File: src/rtl/serial_min2_finder.sv
// Serial two-minimum finder for LDPC check-node messages: streams one signed
// message per beat and reports the two smallest magnitudes, min index, sign parity and degree.
module serial_min2_finder #(
    parameter int BITS    = 8,
    parameter int DEG_MAX = 32,
    localparam int IW     = $clog2(DEG_MAX)
) (
    input  logic            clk,
    input  logic            rst_n,
    input  logic            in_valid,
    output logic            in_ready,
    input  logic [BITS-1:0] in_data,
    input  logic            in_last,
    output logic            out_valid,
    input  logic            out_ready,
    output logic [BITS-2:0] out_min1,
    output logic [BITS-2:0] out_min2,
    output logic [IW-1:0]   out_idx,
    output logic            out_sign,
    output logic [IW:0]     out_deg
);

    // Handshakes: a beat moves on a rising edge with in_valid & in_ready, a result
    // moves with out_valid & out_ready; valid never depends on the matching ready.
    localparam logic [1:0] S_IDLE = 2'd0;
    localparam logic [1:0] S_ACC  = 2'd1;
    localparam logic [1:0] S_HOLD = 2'd2;

    localparam logic [BITS-2:0] MAG_MAX  = {(BITS-1){1'b1}};
    localparam logic [BITS-1:0] MOST_NEG = {1'b1, {(BITS-1){1'b0}}};
    localparam logic [IW:0]     DEG_FULL = (IW+1)'(DEG_MAX);

    logic [1:0]      state;
    logic [BITS-2:0] min1_q;
    logic [BITS-2:0] min2_q;
    logic [IW-1:0]   idx_q;
    logic            sign_q;
    logic [IW:0]     cnt_q;

    logic            in_sign;
    logic [BITS-1:0] neg_data;
    logic [BITS-2:0] mag;
    logic [IW:0]     cnt_next;
    logic            frame_end;

    assign in_ready  = (state != S_HOLD);
    assign out_valid = (state == S_HOLD);
    assign out_min1  = min1_q;
    assign out_min2  = min2_q;
    assign out_idx   = idx_q;
    assign out_sign  = sign_q;
    assign out_deg   = cnt_q;

    // The most negative code has no positive twin, so it saturates to MAG_MAX.
    always_comb begin
        in_sign  = in_data[BITS-1];
        neg_data = ~in_data + 1'b1;
        if (in_data == MOST_NEG) begin
            mag = MAG_MAX;
        end else if (in_sign) begin
            mag = neg_data[BITS-2:0];
        end else begin
            mag = in_data[BITS-2:0];
        end
    end

    // Count after this beat; reaching DEG_MAX closes the frame so cnt never wraps.
    always_comb begin
        cnt_next  = (state == S_IDLE) ? (IW+1)'(1) : cnt_q + 1'b1;
        frame_end = in_last || (cnt_next == DEG_FULL);
    end

    always_ff @(posedge clk or negedge rst_n) begin
        if (!rst_n) begin
            state  <= S_IDLE;
            min1_q <= MAG_MAX;
            min2_q <= MAG_MAX;
            idx_q  <= '0;
            sign_q <= 1'b0;
            cnt_q  <= '0;
        end else begin
            case (state)
                S_IDLE: begin
                    if (in_valid) begin
                        min1_q <= mag;
                        min2_q <= MAG_MAX;
                        idx_q  <= '0;
                        sign_q <= in_sign;
                        cnt_q  <= cnt_next;
                        state  <= frame_end ? S_HOLD : S_ACC;
                    end
                end
                S_ACC: begin
                    if (in_valid) begin
                        // Strict less-than: an equal later value only competes for min2.
                        if (mag < min1_q) begin
                            min2_q <= min1_q;
                            min1_q <= mag;
                            idx_q  <= cnt_q[IW-1:0];
                        end else if (mag < min2_q) begin
                            min2_q <= mag;
                        end
                        sign_q <= sign_q ^ in_sign;
                        cnt_q  <= cnt_next;
                        if (frame_end) begin
                            state <= S_HOLD;
                        end
                    end
                end
                S_HOLD: begin
                    if (out_ready) begin
                        state <= S_IDLE;
                    end
                end
                default: state <= S_IDLE;
            endcase
        end
    end

endmodule

File: config.mk
export PLATFORM = ihp-sg13g2
export DESIGN_NAME = serial_min2_finder
export DESIGN_NICKNAME = d
export VERILOG_FILES = /design/src/rtl/serial_min2_finder.sv
export SDC_FILE = /design/constraint.sdc
export NUM_CORES = 1
export LEC_CHECK = 0
export BUFFER_PORTS_ARGS = -buffer_cell sg13g2_buf_2
export CORE_MARGIN = 24
export CORE_UTILIZATION = 45
export CTS_CLUSTER_SIZE = 7
export DETAILED_ROUTE_END_ITERATION = 12
export HOLD_SLACK_MARGIN = 0.06
export PLACE_DENSITY = 0.7
export SETUP_SLACK_MARGIN = 0.5
export SYNTH_ARGS = -nofsm -noshare
export SYNTH_HDL_FRONTEND = slang
export SYNTH_SLANG_ARGS = --single-unit
File: constraint.sdc
create_clock -name clk -period 3.1 [get_ports clk]
set_input_delay 0.155 -clock clk [delete_from_list [all_inputs] [get_ports clk]]
set_output_delay 0.155 -clock clk [all_outputs]
set_load 0.01 [all_outputs]
; After elaboration in Yosys (flattened, before gate mapping)
; Cells that the tools add are included.
[totals]
regBits = 28
out_inout_bits = 28
[op_classes]
n_mux = 25
add_sub_neg = 2
bitwise = 2
order_cmp = 2
eq_ne = 11
reduce_logical = 9
[op_table]
columns = cell, count
row1 = 2-to-1 mux 7 bit, 9
row2 = case mux 7 bit (2 select lines), 2
row3 = 2-to-1 mux 5 bit, 3
row4 = < comparator 7 bit, 2
row5 = AND reduction 4 bit, 3
row6 = 2-to-1 mux 2 bit, 5
row7 = "!= test 2 bit, second input constant", 5
row8 = case mux 5 bit (2 select lines), 1
row9 = "equality test 8 bit, second input constant", 1
row10 = "adder 7 x 1 -> 7 bit, second input constant", 1
row11 = inverter 7 bit, 1
row12 = "adder 6 x 1 -> 6 bit, second input constant", 1
row13 = "equality test 6 bit, second input constant", 1
row14 = 2-to-1 mux 6 bit, 1
row15 = case mux 2 bit (3 select lines), 1
row16 = "!= test 3 bit, second input constant", 1
row17 = AND reduction 3 bit, 1
row18 = "equality test 2 x 1 -> 1 bit, second input constant", 1
row19 = "equality test 2 bit, second input constant", 1
row20 = logical NOT 2 bit, 1
row21 = 2-to-1 mux 1 bit, 2
row22 = "!= test 2 x 1 -> 1 bit, second input constant", 1
row23 = case mux 1 bit (2 select lines), 1
row24 = AND reduction 2 bit, 1
row25 = other kinds (4), 4

; Longest topological paths before layout
; Gate-level depths: netlist of run 1.
[logic_depth]
word_depth = 9
ltp_mapped = 12
depth_no_buf = 8

; Least setup slack after synthesis of run 1
; Ideal clock, no wire load.
[synth_timing]
kind = in2reg
startpoint = input port in_data[0]
endpoint = register min2_q[5], in the netlist out_min2[5]
stages = 10
required_ps = 2978
setup_time_ps = 122
n_path_buf = 3
arrival_ps = 1797
slack_ps = 1181
path_cell_list = buf_8 nor4_2 and2_1 a221oi_1 buf_2 a221oi_1 o21ai_1 buf_4 nor3_2 mux2_1
[synth_via]
elab_chain_cells = 8
word_cells_on_any_way = 13
classes_between = add/sub (1) / order compare (2) / eq/ne (2) / mux (6) / bitwise (1) / reduce/logical (1)
[synth_rtl]
columns = item, line
row1 = from (decl), 12  ; input logic [BITS-1:0] in_data,
row2 = inverter 7 bit, 57  ; neg_data = ~in_data + 1'b1;
row3 = adder 7 x 1 -> 7 bit, 57
row4 = 2-to-1 mux 7 bit, 60  ; end else if (in_sign) begin
row5 = 2-to-1 mux 7 bit (*), 58  ; if (in_data == MOST_NEG) begin
row6 = < comparator 7 bit / 2-to-1 mux 7 bit (equally long branches), "96, 100"
row7 = 2-to-1 mux 7 bit, 96  ; if (mag < min1_q) begin
row8 = 2-to-1 mux 7 bit, 94  ; if (in_valid) begin
row9 = case mux 7 bit (2 select lines), 82  ; case (state)
row10 = to (signal assigned), 97  ; min2_q <= min1_q;
row11 = to (signal assigned), 101  ; min2_q <= mag;
row12 = to (decl), 35  ; logic [BITS-2:0] min2_q;
; Mark *: on every way between the ends. The rest lies on a longest branch, timed or not. The select of a mux whose other input is x is not followed.
; A chain may end at the register's enable or synchronous reset.

; Worst setup path after layout of run 1
[layout_timing]
startpoint = input port in_data[2]
endpoint = register min1_q[2], in the netlist out_min1[2]
[layout_via]
elab_chain_cells = 7
word_cells_on_any_way = 12
classes_between = add/sub (1) / order compare (1) / eq/ne (2) / mux (6) / bitwise (1) / reduce/logical (1)
[layout_rtl]
columns = item, line
row1 = inverter 7 bit, 57
row2 = adder 7 x 1 -> 7 bit, 57
row3 = 2-to-1 mux 7 bit, 60
row4 = 2-to-1 mux 7 bit (*), 58
row5 = < comparator 7 bit / 2-to-1 mux 7 bit (equally long branches), 96
row6 = != test 2 bit (no line) / 2-to-1 mux 7 bit (equally long branches), --
row7 = AND reduction 4 bit (no line) / case mux 7 bit (2 select lines) (equally long branches), --
row8 = to (signal assigned), 85  ; min1_q <= mag;
row9 = to (signal assigned), 98  ; min1_q <= mag;
row10 = to (decl), 34  ; logic [BITS-2:0] min1_q;
; Marks and branches as above.

==> metrics.txt, run 1 <==
Non-Filler Instances 299; post-route ant nets 0; post-synthesis mux area share 5.724%; unrepaired setup endpoints after global routing false; Global Route Usage Sum 5.561%; syn_nets 263; number of diodes 0; setup TNS 0 ps; Avg Cell Area, Syn 13.95 µm²; f_max 473.3 MHz; NumNets Final 314; Clock Path Buffers 2; Worst path max stage delay 430 ps; crit start category input pin; row count 22; largest net degree at the start of global routing 9; Metal4 Wirelength 118 µm; via count 1,902; final slew viol count 0; Final min period 2113 ps; CP top delay family compound AO/OA/AOI/OAI gates; vias in the first global route 1,942; DRT Pass-1 Iters 4; YS warnings 1; DR iter-0 viols 102; CP max-delay cell a221oi_1; critical path arrival 2190 ps; Post-Synthesis Cells 250; hold_buf cts 0; Max H-tree Level 2; CP Cell Sequence buf_2 -> nor4_2 -> buf_1 -> nand3_1 -> a221oi_1 -> o21ai_1 -> or2_1 -> o21ai_1 -> buf_1 -> mux2_1; skew final 5.628 ps; drc violations 0; register bit total from synthesis 28; GR Overflow Total 0; leak pwr 225.5 nW; Setup Buffers After CTS 0; Max-Cap Viols 0; Port Buffers 40; Slew @ Worst Pin 489.0 ps; Avg WL per Cell 24.06 µm; status completed; fillcell total 440; Core Footprint 7305 µm²; Die Y 136.0 µm; fraction of layout cells with a size suffix above 1 15.72%; unique cell type count in the Yosys netlist 30; P&R area growth vs syn 12.49%; Seq/Total Area, Yosys 39.34%; main combinational cell family by area after synthesis simple AND/OR/NAND/NOR gates; clock sink count 28; worst setup path class input pin to flop; WHS 143.9 ps; Worst Path Buf+Inv 3; critical path peak fanout 8; first-pass GRT wire length 11,790 µm; final hold violations 0; Peak VDD IR 3.847 mV; Max-slew headroom 80.50%; initial antenna violation count 0; Hold WC Path Type input pin to flop; post-cts sizing count 0; max-fanout violation count 0; CTS clk-pin slew, worst paths 50 ps; clock latency on the worst-skew pair 200 ps; Compound-Gate Fraction of Synth Area 22.16%; DP Wirelength 5869 µm; IO Count 41; synthesized area 3487 µm²; root buffer cell buf_4; placed insts 294; Metal2 wire length 3819 µm; Worst EP required 3180 ps; initial core utilization 47.74%; Power Density 338.2 nW/µm²; die area 18,500 µm²; Metal3 wire length 3257 µm; xor/xnor share of the synthesized area 0.8325%; CTS tree done; Final Wtd Congestion 0.4709; TAP cells 0; pre-CTS WS 822.1 ps; TritonCTS buffer count 5; Worst setup EP type flop; final WL 7195 µm; final setup vio count 0; Setup WS post-layout 987.2 ps; post-synthesis simple-gate area fraction 24.04%; via/cell ratio 6.361; crit share post-route 68.15%; die width 136.0 µm
-- kinds of logic after synthesis --
kind of cell | after synthesis
xor+xnor | 2
compound gates | 75
flops | 28
simple gates | 92
buf+inv | 42
mux | 11
-- where the power goes --
part,internal (mW),switching [mW]
clock,0.0597,0.0715
combinational,0.213,0.256
sequential,0.649,0.0772
-- cells in the final DEF, fill, tap and decap left out, drive strengths merged, types with 9 or more instances in the layout --
| cell | instances |
|---|---|
| buf | 59 |
| inv | 32 |
| o21ai | 31 |
| dfrbpq | 28 |
| a21oi | 17 |
| nor2 | 16 |
| nand2 | 13 |
| nand3 | 13 |
| nor3 | 13 |
| a21o | 12 |
| mux2 | 11 |
| a22oi | 9 |
| nand2b | 9 |
-- final timing paths --
| kind | startpoint | slack (ps) | depth (start not counted) | to |
|---|---|---|---|---|
| max in group asynchronous | rst_n | 2470 | 3 | out_sign$_DFFE_PN0P_ |
| worst min register to register | out_idx[2]$_DFFE_PN0P_ | 300 | 2 | out_idx[2]$_DFFE_PN0P_ |
| worst max-delay path | in_data[2] | 990 | 10 | out_min1[2]$_DFFE_PN1P_ |
| worst min-delay path | out_ready | 140 | 3 | state[1]$_DFFE_PN0P_ |
| worst max register to register | out_min1[1]$_DFFE_PN1P_ | 1230 | 8 | out_min2[4]$_DFFE_PN1P_ |
| min in group asynchronous | rst_n | 160 | 1 | out_idx[1]$_DFFE_PN0P_ |
-- per-layer routing --
layer   global-route usage, %  share of wire (%)  up-vias
Metal4                      0                1.6        0
Metal5                      0                  0        -
Metal3                  9.100                 45       35
Metal2                  13.66                 53      869
Metal1                      -                  -      998
-- tightest hold or removal path, stage by stage --
cell	delay (ps)
buf_2	50
nand2b_1	60
o21ai_1	40
-- synthesized netlist by cell type (all sizes together) --
cell type	n	area [µm²]
and3	1	12.70
dfrbpq	28	1372
or3	2	25.40
nand3b	1	12.70
a221oi	6	87.09
nor2	16	116.1
o21ai	31	281.2
a21oi	17	154.2
nor3	13	125.2
nand4	8	87.09
nand2b	9	81.65
and2	4	36.29
or2	4	36.29
nor4	2	32.66
a22oi	9	97.64
nand2	13	94.35
mux2	11	199.6
nor2b	5	45.36
xnor2	1	14.52
xor2	1	14.52
buf	10	101.6
inv	32	174.2
and4	1	14.52
a21o	12	152.4
nand3	13	117.9
-- stage by stage --
step / utilization, % / power [mW] / cell area (µm²)
floorplan: - / 1.022 / 3487
global placement: 52.71 / 1.200 / 3850
detailed placement: 52.71 / 1.206 / 3850
CTS: 53.70 / 1.335 / 3923
global route: 53.70 / 1.416 / 3923
finish: 53.70 / 1.327 / 3923
-- flip-flops by register name, summed over array words and instances (netlist names) --
signal and flops:
out_sign 1, out_min2 7, out_deg 6, out_idx 5, out_min1 7, state 2
-- final cells by class --
cell class | count | area (µm²) | area share (%)
Multi-Input combinational cell | 180 | 1840 | 46.90
Sequential cell | 28 | 1372 | 34.97
Timing Repair Buffer | 54 | 464.5 | 11.84
Inverter | 32 | 174.2 | 4.440
Clock buffer | 5 | 72.58 | 1.850
Power figures use the tool's default switching activity.
==> inputs of run 2 (changes only) <==
==> constraint.sdc (replaced) <==
create_clock -name clk -period 2.19 [get_ports clk]
set_input_delay 0.1095 -clock clk [delete_from_list [all_inputs] [get_ports clk]]
set_output_delay 0.1095 -clock clk [all_outputs]
set_load 0.01 [all_outputs]
==> run 2 against run 1 <==
  * Clock power up 48%
  * Count of clock-buffer cells in the layout unchanged
  * Clock skew down 0.59 ps
  * Critical endpoint is now out_min2[3]$_DFFE_PN1P_
  * Largest power group unchanged
  * Highest routed layer unchanged
==> metrics.txt, run 2 (synthesis gave the netlist of run 1 again) <==
status completed; final WL 7565 µm (+5.1%); worst setup path class input pin to flop; die width 136.0 µm (unchanged); Global Route Usage Sum 5.672% (+0.11 points); initial antenna violation count 0 (unchanged); Avg WL per Cell 24.80 µm (+3.1%); setup TNS 0 ps (unchanged); TritonCTS buffer count 5 (unchanged); most common cell after layout, fill and taps aside buf_2; root buffer cell buf_4; WHS 97.26 ps (-46.69 ps); Worst EP required 2270 ps (-910 ps); CTS clk-pin slew, worst paths 50 ps (about the same); DR iter-0 viols 196 (+92%); via/cell ratio 6.223 (-2.2%); worst reg2reg path depth 9 (+1); TAP cells 0 (unchanged); Hold EP state[0]$_DFFE_PN0P_; Hold WC Path Type input pin to flop; clock latency on the worst-skew pair 200 ps (about the same); first-pass GRT wire length 12,000 µm (+1.7%); vias in the first global route 1,958 (+0.82%); Slew @ Worst Pin 332.2 ps (-156.9 ps); max-fanout violation count 0 (unchanged); unrepaired setup endpoints after global routing false; die area 18,500 µm² (unchanged); row count 22 (unchanged); worst reg2reg startpoint out_min1[1]$_DFFE_PN1P_; Port Buffers 40 (unchanged); Power Density 480.9 nW/µm² (+42%); Clock Path Buffers 2 (unchanged); via count 1,898 (-0.21%); number of diodes 0 (unchanged); skew final 5.040 ps (-0.5882 ps); Peak VDD IR 4.760 mV (+24%); crit share post-route 72.33%; Core Footprint 7305 µm² (unchanged); post-route ant nets 0 (unchanged); critical path peak fanout 8 (unchanged); Final min period 1584 ps; Max-Cap Viols 0 (unchanged); largest net degree at the start of global routing 9 (unchanged); Max H-tree Level 2 (unchanged); Hold Path Depth 3 (unchanged); Worst setup EP type flop; crit start category input pin; f_max 631.3 MHz; NumNets Final 320 (+1.9%); final slew viol count 0 (unchanged); critical path arrival 1670 ps (-520 ps); final setup vio count 0 (unchanged); DP Wirelength 5927 µm (+0.98%); final hold violations 0 (unchanged); Max-slew headroom 86.75% (+6.3 points); DRT Pass-1 Iters 4 (unchanged); Final Wtd Congestion 0.4795 (+1.8%); R2R Setup Slk 620 ps (-610 ps); initial core utilization 47.74% (unchanged); leak pwr 221.2 nW (-1.9%); Die Y 136.0 µm (unchanged); clock sink count 28 (unchanged); Reg-to-Reg End out_min2[3]$_DFFE_PN1P_; HP Start in_valid; commonest non-fill, non-tap cells in the layout buf_2, inv_1, o21ai_1; drc violations 0 (unchanged); CTS tree done; fraction of layout cells with a size suffix above 1 16.72% (+1.0 points); GR Overflow Total 0 (unchanged); IO Count 41 (unchanged); P&R area growth vs syn 14.52%
## run 2: layout make-up
cell class / instances / area (µm²)
clock buffers: 5 / 72.58
fillers: 437 / 3311
inverters: 32 / 174.2
multi-input cells: 180 / 1840
flip-flops and latches: 28 / 1372
repair buffers: 60 / 535.2
## run 2: metrics by stage
| step | util (%) | power (mW) | instance area [µm²] | instances | setup WS (ps) |
|---|---|---|---|---|---|
| 2_1_floorplan | - | 1.449 | 3509 | 250 | 373.0 |
| 3_3_place_gp | 52.91 | 1.704 | 3865 | 296 | 298.2 |
| 3_5_place_dp | 52.91 | 1.718 | 3865 | 296 | 223.4 |
| 4_1_cts | 54.35 | 1.923 | 3970 | 303 | 538.8 |
| 5_1_grt | 54.67 | 2.050 | 3993 | 305 | 444.2 |
| 6_report | 54.67 | 1.921 | 3993 | 305 | 606.1 |
## run 2: worst max-delay path by stage
stage	depth (start not counted)	start	slack, ps	end
CTS	10	in_data[2]	540	out_min1[0]$_DFFE_PN1P_
global placement	9	in_data[2]	300	out_min1[0]$_DFFE_PN1P_
global route	10	in_data[3]	440	out_idx[1]$_DFFE_PN0P_
finish	10	in_data[2]	610	out_min2[3]$_DFFE_PN1P_
floorplan	10	in_data[0]	370	out_min2[5]$_DFFE_PN1P_
detailed placement	9	in_data[2]	220	out_min2[2]$_DFFE_PN1P_
## run 2: per-layer routing
metal | routed length [µm] | up-vias | part of all wire (%) | track usage (%)
Metal5 | 0 | - | 0 | 0
Metal4 | 167 | 0 | 2.2 | 0
Metal3 | 3136 | 31 | 41 | 8.630
Metal2 | 4261 | 853 | 56 | 14.77
Metal1 | - | 1014 | - | -
## run 2: repair_timing
item,in CTS,in global routing
pin swaps,2,2
setup buffers,2,2
endpoints found under the setup margin,15,18
gates resized for setup,1,1
hold buffers,0,0
## run 2: power breakdown
part,total (mW),switching (mW),internal (mW)
Combinational,0.696,0.371,0.325
Clock,0.194,0.109,0.0847
Sequential,1.03,0.112,0.918
Total,1.92,0.593,1.33
## run 2: worst max-delay path, cell delays in order
cell      delay (ps)
buf_2             90
nor4_2           180
buf_2            160
nand4_1          190
and4_1           130
a221oi_1         190
o21ai_1          170
nor3_2           150
buf_8            120
mux2_1           160
==> inputs of run 3 (changes only) <==
--- a/config.mk
+++ b/config.mk
@@ -5,13 +5,14 @@
 export SDC_FILE = /design/constraint.sdc
 export NUM_CORES = 1
 export LEC_CHECK = 0
+export ABC_AREA = 1
 export BUFFER_PORTS_ARGS = -buffer_cell sg13g2_buf_2
 export CORE_MARGIN = 24
 export CORE_UTILIZATION = 45
 export CTS_CLUSTER_SIZE = 7
 export DETAILED_ROUTE_END_ITERATION = 12
 export HOLD_SLACK_MARGIN = 0.06
-export PLACE_DENSITY = 0.7
+export PLACE_DENSITY = 0.71
 export SETUP_SLACK_MARGIN = 0.5
 export SYNTH_ARGS = -nofsm -noshare
 export SYNTH_HDL_FRONTEND = slang
==> constraint.sdc (replaced) <==
create_clock -name clk -period 1.5 [get_ports clk]
set_input_delay 0.075 -clock clk [delete_from_list [all_inputs] [get_ports clk]]
set_output_delay 0.075 -clock clk [all_outputs]
set_load 0.01 [all_outputs]
==> run 3 against run 2 <==
  * Critical path depth grew 7
  * Clock power grew 40%
  * Via count shrank 4.6%
  * Clock skew grew 2.2 ps
  * Die area shrank 6.2%
  * Largest cell class unchanged
  * Hold slack lost 14 ps
  * Sequential power grew 51%
  * Routed wire length shrank 9.2%
==> metrics.txt, run 3 <==
IO Count 41 (unchanged); Max H-tree Level 2 (unchanged); via/cell ratio 5.342 (-14%); most common cell after layout, fill and taps aside nand2_1; Final Util 64.78% (+10 points); TritonCTS buffer count 5 (unchanged); post-route ant nets 0 (unchanged); max-fanout violation count 0 (unchanged); root buffer cell buf_4; critical path arrival 1410 ps (-260 ps); leak pwr 166.5 nW (-25%); vias in the first global route 1,734 (-11%); commonest non-fill, non-tap cells in the layout nand2_1, buf_2, buf_1; status completed; Peak VDD IR 17.22 mV (+260%); Worst path max stage delay 120 ps (-70 ps); final hold violations 0 (unchanged); Hold Path Depth 4 (+1); CP max-delay cell nand3_1; final slew viol count 0 (unchanged); worst reg2reg startpoint out_min1[1]$_DFFE_PN1P_; Final min period 1346 ps; Avg WL per Cell 20.27 µm (-18%); biggest area consumer among synthesized cells dfrbpq_1; area share of the largest cell type after synthesis 43.45% (+4.1 points); WHS 83.49 ps (-13.77 ps); f_max 743.2 MHz; crit start category input pin; syn_nets 257 (-2.3%); setup TNS 0 ps (unchanged); critical path peak fanout 7 (-1); Worst setup EP type flop; unique cell type count in the Yosys netlist 22 (-27%); Core Footprint 6630 µm² (-9.2%); clock latency on the worst-skew pair 200 ps (about the same); initial antenna violation count 0 (unchanged); clock sink count 28 (unchanged); Port Buffers 40 (unchanged); Synth Flop Type dfrbpq_1; Power Density 775.1 nW/µm² (+61%); Post-Synthesis Cells 244 (-2.4%); Hold WC Path Type input pin to flop; final setup vio count 0 (unchanged); synthesized area 3157 µm² (-9.5%); unrepaired setup endpoints after global routing true; Hold EP state[1]$_DFFE_PN0P_; CP Cell Sequence buf_16 -> nor2_2 -> nand3_1 -> buf_1 -> buf_1 -> nand2_2 -> xnor2_1 -> nand2_2 -> a22oi_1 -> nand2_1 -> nand2_2 -> nand2_2 -> nand3_1 -> nand2_2 -> buf_8 -> buf_16 -> o21ai_1; Clock Path Buffers 2 (unchanged); R2R Setup Slk 280 ps (-340 ps); die area 17,360 µm² (-6.2%); YS warnings 1 (unchanged); TAP cells 0 (unchanged); Max-slew headroom 90.26% (+3.5 points); DP Wirelength 5378 µm (-9.3%); CTS tree done; worst setup path class input pin to flop; Global Route Usage Sum 5.282% (-0.39 points); Reg-to-Reg End out_idx[1]$_DFFE_PN0P_; fraction of layout cells with a size suffix above 1 33.33% (+17 points); Final Wtd Congestion 0.4837 (+0.88%); initial core utilization 47.62% (-0.12 points); worst reg2reg path depth 13 (+4); final WL 6870 µm (-9.2%); register bit total from synthesis 28 (unchanged); die width 131.8 µm (-3.1%); Slew @ Worst Pin 244.1 ps (-88.10 ps); number of diodes 0 (unchanged); CTS clk-pin slew, worst paths 50 ps (about the same); CP most frequent cell nand2_2; skew final 7.229 ps (+2.189 ps); row count 21 (-4.5%); NumNets Final 354 (+11%); drc violations 0 (unchanged); Avg Cell Area, Syn 12.94 µm² (-7.2%); via count 1,811 (-4.6%); Die Y 131.8 µm (-3.1%); GR Overflow Total 0 (unchanged); HP Start out_ready; DRT Pass-1 Iters 4 (unchanged); DR iter-0 viols 114 (-42%); first-pass GRT wire length 10,680 µm (-11%); largest net degree at the start of global routing 9 (unchanged); most instantiated library cell after synthesis nand2_1; crit share post-route 89.71%; top post-synthesis cells by count nand2_1, inv_1, dfrbpq_1; Seq/Total Area, Yosys 43.45% (+4.1 points); P&R area growth vs syn 36.03%; synth top area cells dfrbpq_1, nand2_1, inv_1; Max-Cap Viols 0 (unchanged); Worst EP required 1560 ps (-710 ps)
-- run 3: changes by cell type in the layout (fill, tap and decap cells not counted), moves of 7 or more --
cell | previous run | this run
a21o_1 | 12 | 1
a21oi_1 | 17 | 10
buf_1 | 16 | 35
mux2_1 | 11 | 0
nand2_1 | 13 | 49
nand2_2 | 0 | 27
nand2b_1 | 9 | 2
nor2_2 | 0 | 10
nor3_1 | 12 | 0
o21ai_1 | 31 | 16
-- run 3: cells by family after synthesis --
family / Yosys count / synth area share [%]
AO/OA/AOI/OAI: 37 / 11.14
XOR/XNOR: 6 / 2.759
AND/OR/NAND/NOR: 132 / 33.74
flip-flops: 28 / 43.45
buffers and inverters: 41 / 8.909
-- run 3: repair_timing --
action                     in CTS  in global routing
setup buffers                   5                 12
hold endpoints to repair        1                  0
gates resized for setup        29                 24
pin swaps                       5                  9
hold buffers                    1                  0
setup endpoints to repair      21                 21
-- run 3: layer usage --
metal	wire length [µm]	vias to the layer above	global-route usage, %
Metal1	-	989	-
Metal2	3776	791	13.34
Metal3	2966	31	8.354
Metal4	128	0	0
Metal5	0	-	0
-- run 3: power breakdown --
group / internal (mW) / switching (mW)
combinational: 0.706 / 0.793
sequential: 1.40 / 0.153
clock: 0.123 / 0.149
total: 2.23 / 1.09
-- run 3: per-stage QoR --
stage / power [mW] / instance area, µm² / instances / setup WS, ps
floorplan: 2.272 / 3157 / 244 / 112.2
global placement: 2.762 / 3769 / 316 / -68.51
detailed placement: 2.777 / 3769 / 316 / -71.35
CTS: 3.193 / 4090 / 327 / 244.3
global route: 3.565 / 4295 / 339 / 62.86
finish: 3.329 / 4295 / 339 / 154.4
-- run 3: worst max-delay path, delay by kind of cell --
kind / cells / cell delay [ps]
buf+inv: 5 / 430
simple gates: 9 / 630
compound gates: 2 / 170
xor+xnor: 1 / 100
-- run 3: final cells by class --
class / instances / area (µm²)
fill: 376 / 2335
inverter: 37 / 208.7
timing repair buffer: 94 / 1003
sequential: 28 / 1377
clock buffer: 5 / 72.58
multi-input combinational: 175 / 1633
-- run 3: worst max-delay path by stage --
stage	endpoint	start	slack, ps	depth (start not counted)
floorplan	out_min2[0]$_DFFE_PN1P_	in_data[0]	110	14
global placement	out_min2[1]$_DFFE_PN1P_	in_data[7]	-70	18
detailed placement	out_min2[1]$_DFFE_PN1P_	in_data[4]	-70	17
CTS	out_min2[5]$_DFFE_PN1P_	in_data[0]	240	20
global route	out_min1[5]$_DFFE_PN1P_	in_data[0]	60	17
finish	out_idx[1]$_DFFE_PN0P_	in_data[0]	150	17
